==> src/rtl/id_stage_pipe.sv <==
// Decode stage: register file with WB write-through bypass, immediate extension,
// load-use hazard detection and a built-in ID/EX pipeline register.
module id_stage_pipe #(
  parameter int unsigned DATA_W = 32,
  parameter int unsigned RA_W   = 5,
  parameter int unsigned IMM_W  = 16
) (
  input  logic                     clk,
  input  logic                     rst,
  input  logic                     if_valid,
  input  logic [DATA_W-1:0]        if_pc,
  input  logic [31:0]              if_inst,
  input  logic                     flush,
  input  logic                     wb_we,
  input  logic [RA_W-1:0]          wb_waddr,
  input  logic [DATA_W-1:0]        wb_wdata,
  output logic                     stall,
  output logic                     ex_valid,
  output logic [DATA_W-1:0]        ex_pc,
  output logic [DATA_W-1:0]        ex_rd1,
  output logic [DATA_W-1:0]        ex_rd2,
  output logic [DATA_W-1:0]        ex_imm,
  output logic [5:0]               ex_op,
  output logic [RA_W-1:0]          ex_rs,
  output logic [RA_W-1:0]          ex_rt,
  output logic [RA_W-1:0]          ex_rd,
  output logic [4:0]               ex_shamt,
  output logic [5:0]               ex_funct,
  input  logic                     ex_mem_read,
  output logic [(1<<RA_W)*DATA_W-1:0] dbg_regs
);

  localparam int unsigned NREG = 1 << RA_W;

  localparam logic [5:0] OP_ANDI = 6'h0C;
  localparam logic [5:0] OP_ORI  = 6'h0D;
  localparam logic [5:0] OP_XORI = 6'h0E;

  logic [DATA_W-1:0] regs [NREG];

  logic [5:0]        op;
  logic [RA_W-1:0]   rs, rt, rd;
  logic [IMM_W-1:0]  imm_raw;
  logic [DATA_W-1:0] rd1, rd2, imm;
  logic              wb_hit;
  logic              bubble;

  assign op      = if_inst[31:26];
  assign rs      = if_inst[21 +: RA_W];
  assign rt      = if_inst[16 +: RA_W];
  assign rd      = if_inst[11 +: RA_W];
  assign imm_raw = if_inst[IMM_W-1:0];
  assign wb_hit  = wb_we && (wb_waddr != '0);

  // Register file storage; writes land regardless of stall or flush.
  always_ff @(posedge clk) begin
    if (!rst) begin
      for (int i = 0; i < NREG; i++) regs[i] <= '0;
    end else if (wb_hit) begin
      regs[wb_waddr] <= wb_wdata;
    end
  end

  // Read ports with same-cycle WB write-through.
  always_comb begin
    rd1 = regs[rs];
    rd2 = regs[rt];
    if (wb_hit && (wb_waddr == rs)) rd1 = wb_wdata;
    if (wb_hit && (wb_waddr == rt)) rd2 = wb_wdata;
    if (rs == '0) rd1 = '0;
    if (rt == '0) rd2 = '0;
  end

  // Logical immediates zero-extend; everything else sign-extends.
  always_comb begin
    imm = DATA_W'($signed(imm_raw));
    if ((op == OP_ANDI) || (op == OP_ORI) || (op == OP_XORI)) imm = DATA_W'(imm_raw);
  end

  assign stall = if_valid && ex_valid && ex_mem_read && (ex_rt != '0) &&
                 ((ex_rt == rs) || (ex_rt == rt));

  assign bubble = flush || stall || !if_valid;

  always_ff @(posedge clk) begin
    if (!rst || bubble) begin
      ex_valid <= 1'b0;
      ex_pc    <= '0;
      ex_rd1   <= '0;
      ex_rd2   <= '0;
      ex_imm   <= '0;
      ex_op    <= '0;
      ex_rs    <= '0;
      ex_rt    <= '0;
      ex_rd    <= '0;
      ex_shamt <= '0;
      ex_funct <= '0;
    end else begin
      ex_valid <= 1'b1;
      ex_pc    <= if_pc;
      ex_rd1   <= rd1;
      ex_rd2   <= rd2;
      ex_imm   <= imm;
      ex_op    <= op;
      ex_rs    <= rs;
      ex_rt    <= rt;
      ex_rd    <= rd;
      ex_shamt <= if_inst[10:6];
      ex_funct <= if_inst[5:0];
    end
  end

  // Debug dump shows stored state only; slot 0 is hard zero.
  for (genvar g = 0; g < NREG; g++) begin : g_dbg
    if (g == 0) begin : g_zero
      assign dbg_regs[g*DATA_W +: DATA_W] = '0;
    end else begin : g_reg
      assign dbg_regs[g*DATA_W +: DATA_W] = regs[g];
    end
  end

endmodule
==> config.mk <==
export PLATFORM = asap7
export DESIGN_NAME = id_stage_pipe
export DESIGN_NICKNAME = d
export VERILOG_FILES = /design/src/rtl/id_stage_pipe.sv
export SDC_FILE = /design/constraint.sdc
export NUM_CORES = 2
export LEC_CHECK = 0
export ABC_AREA = 1
export BUFFER_PORTS_ARGS = -buffer_cell BUFx2_ASAP7_75t_R
export CORE_UTILIZATION = 45
export CORNER = BC
export DETAILED_ROUTE_END_ITERATION = 8
export HOLD_SLACK_MARGIN = 2.0
export PLACE_DENSITY = 0.67
export SLEW_MARGIN = 30
export SYNTH_ARGS = -nofsm -noshare
export SYNTH_HDL_FRONTEND = slang
export SYNTH_SLANG_ARGS = --single-unit
export TNS_END_PERCENT = 1
==> constraint.sdc <==
# times in ps, capacitances in fF
create_clock -name clk -period 200 [get_ports clk]
set_input_delay 20 -clock clk [delete_from_list [all_inputs] [get_ports clk]]
set_output_delay 20 -clock clk [all_outputs]
set_load 3 [all_outputs]
# Yosys cells after proc, flatten, opt, wreduce, memory -nomap -nowiden
# Memory sizes are Yosys's and may differ from the RTL's. A register that Yosys moved wholly into a read port is not among the register bits.
# Cells that the tools add are included.
# Widths: inputs -> output; s select.
# classes
eq_ne,5
n_mux,8
reduce_logical,21
# op_table
op,n
$mux 32,1
$reduce_or 32->1,1
$eq 6x4->1 const B,3
$eq 5x5->1,2
$logic_not 5->1,2
$reduce_bool 5->1,2
$logic_or 1x1->1,6
$mux 1,6
$reduce_or 2->1,3
$logic_and 1x1->1,5
$mux 5,1
$logic_not 1->1,2
# totals
ff_bits,82
mem_bits_rw,1024
out_inout_bits,1186
word_cells,45
memories,1
# memory_table
memory,words,width,read_ports,rd_clocked_by_memory_dff,write_ports,line,rtl
regs,32,32,33,2,32,39,logic [DATA_W-1:0] regs [NREG];

# Depth between registers and ports, before layout
# logic_depth
depth_word,8
depth_mapped,12
depth_no_buf,9

# Worst setup path before layout
# No wires, ideal clock.
# synth_path
kind,reg-to-reg
from,reg ex_rt[1]
to,reg ex_imm[10]
arrival_ps,179.0
t_required_ps,185.0
setup_slack_ps,6.0
path_stages_with_launch,8
n_path_buf,2
cell_sequence,DFFHQNx1 -> INVx1 -> OR4x1 -> OA21x2 -> AOI21x1 -> BUFx3 -> BUFx2 -> AND2x2
# synth_between
elab_chain_cells,6
word_cells_on_any_way,9
# synth_rtl
item,line,rtl
"start, declared",25,"output logic [RA_W-1:0] ex_rt,"
"start signal, assigned",106,ex_rt <= rt;
$eq 5x5->1 or $reduce_bool 5->1 (tied branches),"81, 80",
$logic_or 1x1->1 or $logic_and 1x1->1 (tied branches),"81, 80",
$logic_and 1x1->1 *,80,assign stall = if_valid && ex_valid && ex_mem_read && (ex_rt != '0) &&
$logic_or 1x1->1 * (2 in a row),83,assign bubble = flush || stall || !if_valid;
$logic_or 1x1->1 *,86,if (!rst || bubble) begin
"end signal, assigned",103,ex_imm <= imm;
"end, declared",22,"output logic [DATA_W-1:0] ex_imm,"
# Mark *: on every way between the ends. The rest lies on a longest branch, timed or not.
# A chain may end at the register's enable or synchronous reset.

# Final worst setup path
# layout_path
from,reg ex_rt[1]
to,out stall
# layout_between
elab_chain_cells,3
word_cells_on_any_way,6
# layout_rtl
item,line,rtl
$eq 5x5->1 or $reduce_bool 5->1 (tied branches),"81, 80",
$logic_or 1x1->1 or $logic_and 1x1->1 (tied branches),"81, 80",
$logic_and 1x1->1 *,80,
"end, declared",17,"output logic stall,"
# Marks and branches as above.

==> results.yml <==
worst_setup_path:
  setup.worst_path.start_class: "flop"
  crit-reg2reg-launch: "ex_rt[0]"
  critical_path_peak_fanout: 3
  crit_path_start: "ex_rt[1]"
  end_kind: "output pin"
  crit_required_ps: 180
  setup.worst_path.class: "reg2out"
  r2r_cells: 10
  arrival_ps: 243
clock_tree:
  cts_made_buffers: 61
  clk_latency_ps: 90
  cts-root-buf: "BUFx16f"
  cts_num_sinks: 1122
  cts_buffer_depth: 3
  h-tree-depth: 2
  clk_pin_slew_worst_paths_ps: 25
  cts_tree: "built"
global_route:
  grt_pass1_wl_um: 67500
  grt_use_total: 0.218
  grt_max_degree: 37
  grt_pass1_vias: 85139
  grt_overflow: 0
power_and_ir_drop:
  p_comb_frac: 0.187
  powerDensity_nw_per_um2: 15400
  p_leak_uw: 0.944
  peakVddDrop_mv: 12.0
  internal_power_uw: 14800
  switchingPower_uw: 6150
  p_total_uw: 21000
  power_frac_clock: 0.401
  power_frac_seq: 0.412
  swShare: 0.293
worst_hold_path:
  min-delay-start: "wb_wdata[18]"
  min_path_cells: 5
  worstHoldPathType: "in2reg"
floorplan:
  coreArea_um2: 2510
  row_count: 185
  io_pins: 1293
  die_h_um: 52.2
  initial_core_util: 0.453
  dieWidth_um: 52.2
  dieArea_um2: 2730
outcome:
  failed_checks: "setup timing"
  status: "finished with violations"
final_layout:
  fillCellCount: 12650
  finalNetCount: 11073
  stdcell_count: 11574
  antenna_cells: 0
  drive_gt1_frac: 0.331
  area_growth_pct: 20.1
sta:
  slew_headroom: 0.486
  post-route-period-util: 1.31
  fin_hold_ws_ps: 16.4
  period_needed_ps: 263
  maxSlewViolCount: 0
  rsz0062_at_grt: "yes"
  tightest_slew_ps: 165
  clock.fmax_ghz: 3.81
  clock_skew_ps: 14.8
  timing_hold_violations_final: 0
  fin_ws_ps: -62.6
  final-setup-viol-count: 132
yosys:
  ys_warn_count: 1
  synth-seq-cells: 1122
  avgSynthCellArea_um2: 0.125
  synth_cell_types: 33
  syn_area_um2: 1130
  ys_seq_area_frac: 0.288
  syn-instance-count: 9053
place:
  placedCellCount: 10974
  portBuffers: 1260
  hpwl_um: 41800
  gp_congestion: 0.725
detailed_routing:
  drt_iter0_markers: 1652
  wirelength_um: 51800
  firstDrtPassIters: 5
  viasPerCell: 8.74
  vias: 101133
  avgRoutedWirePerCell_um: 4.47
  postRouteAntennaNets: 0
  route.detailed.drc: 0
run:
  drv_cap: 0
==> state kept, by name, indices dropped and copies added, names as in the netlist <==
| name | cells |
|---|---|
| ex_imm | 17 |
| ex_pc | 32 |
| regs | 992 |
| ex_op | 6 |
| ex_rt | 5 |
| ex_rd2 | 32 |
| ex_rd1 | 32 |
| ex_rs | 5 |
| ex_valid | 1 |
==> layout by cell type, fill, tap and decap left out, types with 4 or more instances in the layout <==
cell / count
OAI21x1: 1513
BUFx2: 1492
NAND2x1: 1206
DFFHQNx1: 1050
NAND3x1: 963
INVx1: 716
BUFx6f: 707
AOI21x1: 624
BUFx3: 581
NOR2x1: 555
AO21x1: 493
INVx2: 434
AOI22x1: 174
AND2x2: 85
OA21x2: 82
DFFHQNx2: 72
BUFx24: 65
TIELOx1: 32
INVx3: 29
NOR3x1: 24
XNOR2x2: 18
AOI211x1: 15
AND2x4: 8
NOR2x2: 8
AND3x4: 8
BUFx12: 8
INVx5: 7
BUFx12f: 7
BUFx16f: 5
OR4x1: 4
INVx8: 4
BUFx4f: 4
==> per-stage QoR <==
stage | instance area, um2 | setup slack [ps] | util | TNS (ps)
after floorplan | 1140 | 5.96 | - | 0
after global placement | 1270 | -77.3 | 0.505 | -15374
after detailed placement | 1270 | -77.0 | 0.505 | -15336
after CTS | 1360 | -74.2 | 0.542 | -7778
after global routing | 1360 | -70.6 | 0.544 | -5455
final | 1360 | -62.6 | 0.544 | -5568
==> critical path, stage by stage (launching register included) <==
cell      delay, ps
DFFHQNx2         54
INVx2             9
OR4x1            25
OA21x2           24
AND2x4           20
BUFx6f           15
==> final cells by class <==
| cell class | count | area (um2) | share of cell area |
|---|---|---|---|
| Tap cell | 557 | 16.2 | 0.0119 |
| Tie cell | 32 | 1.40 | 0.00103 |
| Sequential cell | 1122 | 328 | 0.241 |
| Clock buffer | 92 | 32.7 | 0.0240 |
| Multi-Input combinational cell | 5795 | 658 | 0.483 |
| Inverter | 1173 | 58.6 | 0.0430 |
| Clock inverter | 22 | 2.78 | 0.00204 |
| Timing Repair Buffer | 2781 | 265 | 0.194 |
==> what timing repair did <==
item | in CTS | in global routing
hold buffers | 479 | 0
endpoints found under the hold margin | 601 | 0
setup endpoints to repair | 1056 | 378
setup buffers | 5 | 1
cloned | 2 | 1
resized for setup | 796 | 256
pin swaps | 11 | 2
==> power by group through the flow <==
stage	registers (uW)	logic, uW	clock network [uW]
after floorplan	8920	2630	0
after global placement	8930	3570	0
after detailed placement	8930	3580	0
after CTS	8650	3830	8340
after global routing	8630	3960	8570
final	8640	3930	8410
==> synthesized netlist by cell type <==
| master | count | share of area |
|---|---|---|
| AND2x2 | 91 | 0.0070 |
| AND2x4 | 3 | 0.00039 |
| AND3x1 | 9 | 0.00069 |
| AND3x4 | 3 | 0.00054 |
| AO21x1 | 493 | 0.038 |
| AOI211x1 | 15 | 0.0023 |
| AOI21x1 | 624 | 0.064 |
| AOI22x1 | 174 | 0.022 |
| BUFx12f | 93 | 0.022 |
| BUFx2 | 558 | 0.036 |
| BUFx3 | 143 | 0.011 |
| BUFx4 | 14 | 0.0013 |
| BUFx4f | 45 | 0.0046 |
| BUFx5 | 20 | 0.0021 |
| BUFx6f | 89 | 0.011 |
| DFFHQNx1 | 1122 | 0.29 |
| INVx1 | 1166 | 0.045 |
| INVx2 | 4 | 0.00021 |
| INVx3 | 3 | 0.00019 |
| NAND2x1 | 1207 | 0.093 |
| NAND2x2 | 2 | 0.00026 |
| NAND3x1 | 964 | 0.14 |
| NOR2x1 | 558 | 0.043 |
| NOR2x2 | 5 | 0.00064 |
| NOR3x1 | 24 | 0.0034 |
| OA21x2 | 82 | 0.0074 |
| OAI21x1 | 1513 | 0.16 |
| OR2x2 | 3 | 0.00023 |
| OR3x1 | 1 | 0.000077 |
| OR4x1 | 4 | 0.00036 |
| TIELOx1 | 1 | 0.000039 |
| XNOR2x2 | 18 | 0.0025 |
| XOR2x2 | 2 | 0.00028 |
==> metal layers <==
layer  routed length [um]  share of wire  global-route usage
M2                  14400           0.28               0.421
M3                  23000           0.45               0.416
M4                  10000           0.19               0.137
M5                   4120          0.080               0.102
M6                    129         0.0025             0.00278
M7                     68         0.0013             0.00218
==> kinds of logic (layout without fill, tap and decap cells) <==
group,Yosys count,in the layout,synth area share
AOI/OAI and AO/OA,2901,2901,0.290
xor gates and xnor gates,20,20,0.00283
buffers and inverters,2135,4068,0.133
DFF,1122,1122,0.288
other,1,32,0.0000385
and+or+nand+nor,2874,2874,0.286
==> path summary, 6_finish.rpt <==
check / to / slack, ps
worst max-delay path: stall / -63
worst min-delay path: regs[1][18] / 16
worst max register to register: ex_imm[16] / -61
worst min register to register: regs[31][15] / 35
Power figures use the tool's default switching activity.
